`src/rtl/result_drain.sv`:
```
// result_drain: snapshots ROWS signed accumulators and streams them out one
// requantized (rounding shift + saturate) row per valid/ready handshake.
module result_drain #(
    parameter int ROWS    = 16,
    parameter int ACC_W   = 16,
    parameter int OUT_W   = 8,
    parameter int SHIFT_W = 4,
    parameter int ROW_W   = 4
) (
    input  logic                  clk,
    input  logic                  rst,
    input  logic                  capture,
    input  logic [ROWS*ACC_W-1:0] result_flat,
    input  logic [SHIFT_W-1:0]    shift_amt,
    input  logic                  clr_overrun,
    output logic                  out_valid,
    input  logic                  out_ready,
    output logic [OUT_W-1:0]      out_data,
    output logic [ROW_W-1:0]      out_row,
    output logic                  out_last,
    output logic                  busy,
    output logic                  overrun
);
    typedef enum logic {IDLE, DRAIN} state_t;

    localparam logic signed [ACC_W:0] SAT_HI = (ACC_W+1)'(2**(OUT_W-1) - 1);
    localparam logic signed [ACC_W:0] SAT_LO = -(ACC_W+1)'(2**(OUT_W-1));

    state_t                state_q, state_d;
    logic [ROWS*ACC_W-1:0] buf_q, buf_d;
    logic [ROW_W-1:0]      row_q, row_d;
    logic [SHIFT_W-1:0]    shift_q, shift_d;
    logic                  overrun_q, overrun_d;

    logic                  hs, at_last, drop;
    logic signed [ACC_W-1:0] lane;
    logic signed [ACC_W:0]   ext, rnd, sum, v;

    assign out_valid = state_q == DRAIN;
    assign busy      = out_valid;
    assign out_row   = row_q;
    assign overrun   = overrun_q;
    assign at_last   = row_q == ROW_W'(ROWS - 1);
    assign out_last  = out_valid && at_last;
    assign hs        = out_valid && out_ready;
    assign drop      = out_valid && capture && !(hs && at_last);

    // Widened by one bit so the rounding add cannot wrap.
    always_comb begin
        lane = buf_q[row_q*ACC_W +: ACC_W];
        ext  = {lane[ACC_W-1], lane};
        rnd  = shift_q == '0 ? '0 : (ACC_W+1)'(1) << (shift_q - SHIFT_W'(1));
        sum  = ext + rnd;
        v    = sum >>> shift_q;
        out_data = v > SAT_HI ? {1'b0, {(OUT_W-1){1'b1}}}
                 : v < SAT_LO ? {1'b1, {(OUT_W-1){1'b0}}}
                 : v[OUT_W-1:0];
    end

    always_comb begin
        state_d   = state_q;
        buf_d     = buf_q;
        row_d     = row_q;
        shift_d   = shift_q;
        overrun_d = clr_overrun ? 1'b0 : overrun_q;
        if (drop)
            overrun_d = 1'b1;
        if (state_q == IDLE ? capture : (hs && at_last && capture)) begin
            state_d = DRAIN;
            buf_d   = result_flat;
            shift_d = shift_amt;
            row_d   = '0;
        end else if (hs) begin
            state_d = at_last ? IDLE : DRAIN;
            row_d   = at_last ? '0 : row_q + ROW_W'(1);
        end
    end

    always_ff @(posedge clk) begin
        if (rst) begin
            state_q   <= IDLE;
            buf_q     <= '0;
            row_q     <= '0;
            shift_q   <= '0;
            overrun_q <= 1'b0;
        end else begin
            state_q   <= state_d;
            buf_q     <= buf_d;
            row_q     <= row_d;
            shift_q   <= shift_d;
            overrun_q <= overrun_d;
        end
    end
endmodule
```
`config.mk`:
```
export PLATFORM = asap7
export DESIGN_NAME = result_drain
export DESIGN_NICKNAME = d
export VERILOG_FILES = /design/src/rtl/result_drain.sv
export SDC_FILE = /design/constraint.sdc
export NUM_CORES = 1
export LEC_CHECK = 0
export BUFFER_PORTS_ARGS = -buffer_cell BUFx4_ASAP7_75t_R
export CORE_MARGIN = 1
export CORE_UTILIZATION = 50
export CORNER = BC
export DETAILED_ROUTE_END_ITERATION = 16
export PLACE_DENSITY = 0.79
export SLEW_MARGIN = 20
export SYNTH_ARGS = -nofsm -noshare
export SYNTH_HDL_FRONTEND = slang
export SYNTH_SLANG_ARGS = --single-unit
```
`constraint.sdc`:
```
# times in ps, capacitances in fF
create_clock -name clk -period 740 [get_ports clk]
set_clock_uncertainty 15 [all_clocks]
set_input_delay 111 -clock clk [delete_from_list [all_inputs] [get_ports clk]]
set_output_delay 111 -clock clk [all_outputs]
set_load 2 [all_outputs]
```
==> flow_summary.toml, run 1 <==
[clock_tree]
h-tree-depth = 1
ctsRootBufferMaster = "BUFx8"
numCtsBuffers = 15
clock_path_buffers = 3
hold_buffers = 0
cts.sinks = 266
clk_pin_slew_ps = 15
clk_latency_ps = 64
cts_tree = "done"

[finish]
drive_gt1_share_pct = 44.7
multiInputGateArea_um2 = 138
utilization_pct = 57.2
fill_cells = 2319
syn_to_final_growth_pct = 12.5
register_area_um2 = 77.6
antenna_cells = 0
finish.net_count = 2245

[global_route]
grt_pass1_wl_um = 9550
grt_use_total_pct = 13.5
grt-ovfl-total = 0
grt_pass1_vias = 16800
grt_max_degree = 138

[yosys]
synth_nets = 2084
ys.flop_type = "DFFHQNx1"
yosysTopAreaCell = "DFFHQNx1"
async_flop_share_pct = 0
synth_cell_types = 48
synth_area_um2 = 234
yosysTopAreaCellShare_pct = 33.2
syn_inst = 1818
yosysMostFrequentCell = "OA211x2"
yosysSeqAreaShare_pct = 33.2
yosys_register_bits = 266
synth.area.top_cells = "DFFHQNx1 33%, OA211x2 17%, NAND2x1 11%"
syn_area_per_cell_um2 = 0.129
synth_commonest_cells = "340 x OA211x2, 293 x NAND2x1, 266 x DFFHQNx1"
synth_warnings = 1

[worst_setup_path]
critical_path.cell_chain = "BUFx12f > AND2x2 > AO21x1 > AOI22x1 > AND4x1 > AND2x2 > FAx1 > INVx1 > AND5x1 > AOI221x1 > AO21x1 > OA21x2 > OA211x2 > AO21x1 > OA31x2 > AND2x2 > OR5x1 > OR4x2 > AOI22x1 > BUFx4"
worst-path-buf-inv = 3
crit_slowest_cell = "DFFHQNx3"
worst-endpoint-required_ps = 614
cp-end-kind = "primary output"
critPathKind = "register to primary output"
critPathMaxStageDelay_ps = 56
cp_max_fo = 104
critical-path-top-delay-family = "simple AND/OR/NAND/NOR gates"
worst_setup_path_start_kind = "register"
cp.arrival_ps = 619

[timing]
relSlewSlack_pct = -11.9
worst_pin_slew_ps = 358
layout_setup_ws_ps = -5.06
hold_violations = 0
whs_ps = 33.3
finalSetupViolations = 7
period_share_pct = 101
fmax_mhz = 1340
min_period_ps = 745
maxSlewViolCount = 48

[die]
dieWidth_um = 23.6
dieArea_um2 = 558
io_pins = 281
core_area_um2 = 460
start_util_pct = 50.8
die_h_um = 23.6
rows = 79

[power_and_ir_drop]
p_leak_uw = 0.174
power_uw = 1420
powerDensity_nw_per_um2 = 5390
vdd_drop_max_mv = 2.39

[placed_design]
dp_hpwl_um = 4920
numPortBuffers = 280
gp_congestion = 0.650

[route]
drt-initial-drc-count = 721
via_per_inst = 8.72
dr_wl_m3_um = 3070
avgRoutedWirePerCell_um = 3.02
dr_wl_m4_um = 814
dr_total_vias = 18700
drt-pass1-iter-count = 4
drt-m2-wl_um = 2270
drt_wl_total_um = 6480
detail-route-antenna-nets = 0
drcViolationCount = 0

[run_status]
violations = "max-slew violations, negative setup slack"
status = "complete, but fails checks"

[job]
cap_violations = 0

[worst_hold_path]
hp-class = "register to register"
## per-stage QoR
stage                     cells  TNS [ps]  cell area (um2)  worst slack (ps)
final                      2145     -32.2              263             -5.06
after global routing       2145     -42.4              263             -6.49
after CTS                  2143         0              262              1.54
after detailed placement   2118         0              256              70.5
after global placement     2118         0              256              78.0
after floorplan            1818         0              234               150
## path summary, 6_finish.rpt
check,startpoint,end,slack (ps),cells past startpoint
hold / removal,overrun,overrun,33,2
hold reg to reg,overrun,overrun,33,2
setup / recovery,out_row[0],out_data[6],-5,20
setup reg to reg,out_row[0],buf_q[15],351,7
## layer usage
| layer | vias to the layer above | track usage, % | part of all wire [%] |
|---|---|---|---|
| M1 | 6927 | - | - |
| M2 | 9932 | 31.4 | 35 |
| M3 | 1567 | 26.8 | 47 |
| M4 | 268 | 3.56 | 13 |
| M5 | 2 | 3.82 | 4.8 |
| M6 | 2 | 0.0774 | 0.046 |
| M7 | - | 0.0703 | 0.046 |
## cell families after synthesis
kind of cell               after synthesis  synth area share [%]
and+or+nand+nor                        596                  23.5
buffers and inverters                  258                  7.74
adders and majority gates                1                0.0874
DFF                                    266                  33.2
xor gates and xnor gates                17                  1.17
AOI/OAI and AO/OA                      680                  34.3
## repair_timing
action	in CTS	in global routing
resized for setup	0	8
setup buffers	0	1
endpoints found under the setup margin	0	7
## state kept, by name (all words and copies together) (netlist names)
| register | flops |
|---|---|
| busy | 1 |
| overrun | 1 |
| buf_q | 256 |
| shift_q | 4 |
| out_row | 4 |
## worst reg2reg max path, stage delays in order, from the launching register on
cell	delay, ps
DFFHQNx3	56
BUFx12f	24
OR4x1	79
NAND2x2	13
NAND2x2	40
BUFx6f	67
NAND2x1	64
OA211x2	23
## cells in the final DEF (no fill, tap or decap), drive strengths merged, types with 13 or more instances in the layout
master / Yosys / routed
OA211: 340 / 340
BUF: 170 / 337
NAND2: 293 / 293
DFFHQN: 266 / 266
AO21: 172 / 172
AND2: 102 / 102
INV: 88 / 89
OR3: 43 / 43
AND3: 40 / 40
OR4: 27 / 27
NOR2: 26 / 26
AOI22: 26 / 26
OA21: 23 / 23
AND4: 16 / 16
OAI21: 16 / 16
AO211: 16 / 16
AO22: 16 / 16
XNOR2: 15 / 15
AOI211: 15 / 15
AOI21: 14 / 14
NOR3: 14 / 14
OR2: 13 / 13
## layout make-up
type,count,area share (%)
Tap cell,158,1.75
Inverter,88,1.52
Clock inverter,2,0.150
Multi-Input combinational cell,1294,52.6
Timing Repair Buffer,314,12.3
Clock buffer,23,2.12
Sequential cell,266,29.6
## power breakdown
group	internal [uW]	total (uW)	switching, uW
clock	209	400	191
sequential	593	625	31.4
combinational	214	391	177
No activity file was read; power rests on OpenSTA's default activity.
==> inputs of run 2 (changes only) <==
Settings changed: SETUP_SLACK_MARGIN from default to 20.0.
==> run 2 against run 1 <==
The flow now finishes without violations. Via count grew 2.6%. Combinational power grew 2%. Fmax grew 4.9%. Routed wire length grew 3.2%. Register-to-register slack gained 13 ps. Global-route usage is essentially flat. First-iteration DRC count shrank 4.2%.
==> flow_summary.toml, run 2 (synthesis gave the netlist of run 1 again) <==
[run_status]
status = "completed"

[timing]
worst_pin_slew_ps = 294
fmax_mhz = 1410
maxSlewViolCount = 0
finalSetupViolations = 0
relSlewSlack_pct = 8.14
period_share_pct = 96.0
hold_violations = 0
fin_tns_setup_ps = 0
rsz0062_at_grt = "false"
min_period_ps = 710

[clock_tree]
ctsRootBufferMaster = "BUFx8"
numCtsBuffers = 15
cts.sinks = 266
cts_tree = "done"
clk_pin_slew_ps = 15
clock_path_buffers = 3
h-tree-depth = 1
clk_latency_ps = 64

[global_route]
grt_pass1_wl_um = 9570
grt_use_total_pct = 13.5
grt_max_degree = 138
grt-ovfl-total = 0
grt_pass1_vias = 16900

[finish]
layout_commonest_cell = "OA211x2"
antenna_cells = 0
finish.net_count = 2267
largest_reg_flops = 256
regMostFlops = "buf_q"
drive_gt1_share_pct = 45.9
syn_to_final_growth_pct = 13.9
final_cell_area_um2 = 266
layout_common_cells = "340 x OA211x2, 291 x NAND2x1, 280 x BUFx4"

[power_and_ir_drop]
power_switching_uw = 402
power.internal_uw = 1020
pwr-share-seq_pct = 43.9
combinationalPowerShare_pct = 27.9
switching_share_pct = 28.3
powerDensity_nw_per_um2 = 5350
clockPowerShare_pct = 28.1
p_leak_uw = 0.179
vdd_drop_max_mv = 2.39

[route]
detail-route-antenna-nets = 0
via_per_inst = 8.85
avgRoutedWirePerCell_um = 3.09
drt_wl_total_um = 6690
drt-pass1-iter-count = 4
dr_total_vias = 19200
drt-initial-drc-count = 691
drcViolationCount = 0

[placed_design]
dp_hpwl_um = 4920
post_dp_cell_area_um2 = 256
gp_congestion = 0.650
numPortBuffers = 280

[worst_setup_path]
worst-endpoint-required_ps = 614
crit_slowest_cell = "DFFHQNx3"
cp_max_fo = 26
cp-end-kind = "primary output"
critPathKind = "register to primary output"
worst_setup_path_start_kind = "register"
critPathMaxStageDelay_ps = 69
cp.arrival_ps = 584
cpMostUsedCell = "AO21x1"
critical_path.cell_chain = "BUFx3 > BUFx8 > AND2x2 > AO21x1 > AO22x1 > OAI21x1 > AND4x1 > NOR2x1 > AO21x1 > AO21x1 > OA211x2 > OR5x1 > AND3x1 > OR5x1 > OR4x2 > AOI22x1 > BUFx4"

[die]
rows = 79
die_h_um = 23.6
dieArea_um2 = 558
io_pins = 281
core_area_um2 = 460
dieWidth_um = 23.6
start_util_pct = 50.8

[job]
cap_violations = 0

[worst_hold_path]
hp-class = "register to register"
## run 2: path summary, 6_finish.rpt
path,from,to,slack (ps),depth (start not counted)
worst max-delay path,out_row[0],out_data[6],30,17
worst min-delay path,overrun,overrun,33,2
worst max register to register,out_row[0],buf_q[39],364,8
worst min register to register,overrun,overrun,33,2
## run 2: worst max-delay path, delay by kind of cell, from the launching register on
family	cells	cell delay, ps
buffers and inverters	3	66
flip-flops	1	69
AO/OA/AOI/OAI	7	149
AND/OR/NAND/NOR	7	227
## run 2: power by group through the flow
stage               clock, uW  sequential, uW  combinational [uW]
floorplan                   0             635                 299
global placement            0             641                 382
detailed placement          0             641                 385
CTS                       400             625                 386
global route              413             626                 410
finish                    400             625                 397
## run 2: final cells by class
type                       count  area (um2)
clock buffer                  23        5.57
clock inverter                 2       0.394
tap                          158        4.61
sequential                   266        77.6
inverter                      88        4.08
timing repair inverter         1      0.0875
timing repair buffer         335        35.0
multi-input combinational   1294         139
fill                        2312         194
## run 2: metrics by stage
step / std cells / hold WS [ps] / setup WS, ps / utilization [%] / power (uW)
5_1_grt: 2167 / 35.2 / 18.8 / 57.9 / 1450
4_1_cts: 2147 / 33.4 / 26.9 / 57.1 / 1410
3_5_place_dp: 2118 / 32.4 / 70.5 / 55.7 / 1030
6_report: 2167 / 33.4 / 30.0 / 57.9 / 1420
3_3_place_gp: 2118 / 32.8 / 78.0 / 55.7 / 1020
2_1_floorplan: 1818 / 30.7 / 150 / - / 934
## run 2: what timing repair did
item                                    in CTS  in global routing
endpoints found under the setup margin       7                  7
hold buffers                                 0                  0
resized for setup                            7                 28
cloned                                       0                  5
setup buffers                                4                 14
pin swaps                                    0                 11
## run 2: layer usage
metal	up-vias	routed length, um	track usage [%]
M3	1784	3200	27.0
M1	6970	-	-
M7	-	3	0.0703
M5	4	320	3.84
M6	2	5	0.0774
M2	10100	2240	31.4
M4	284	918	3.57
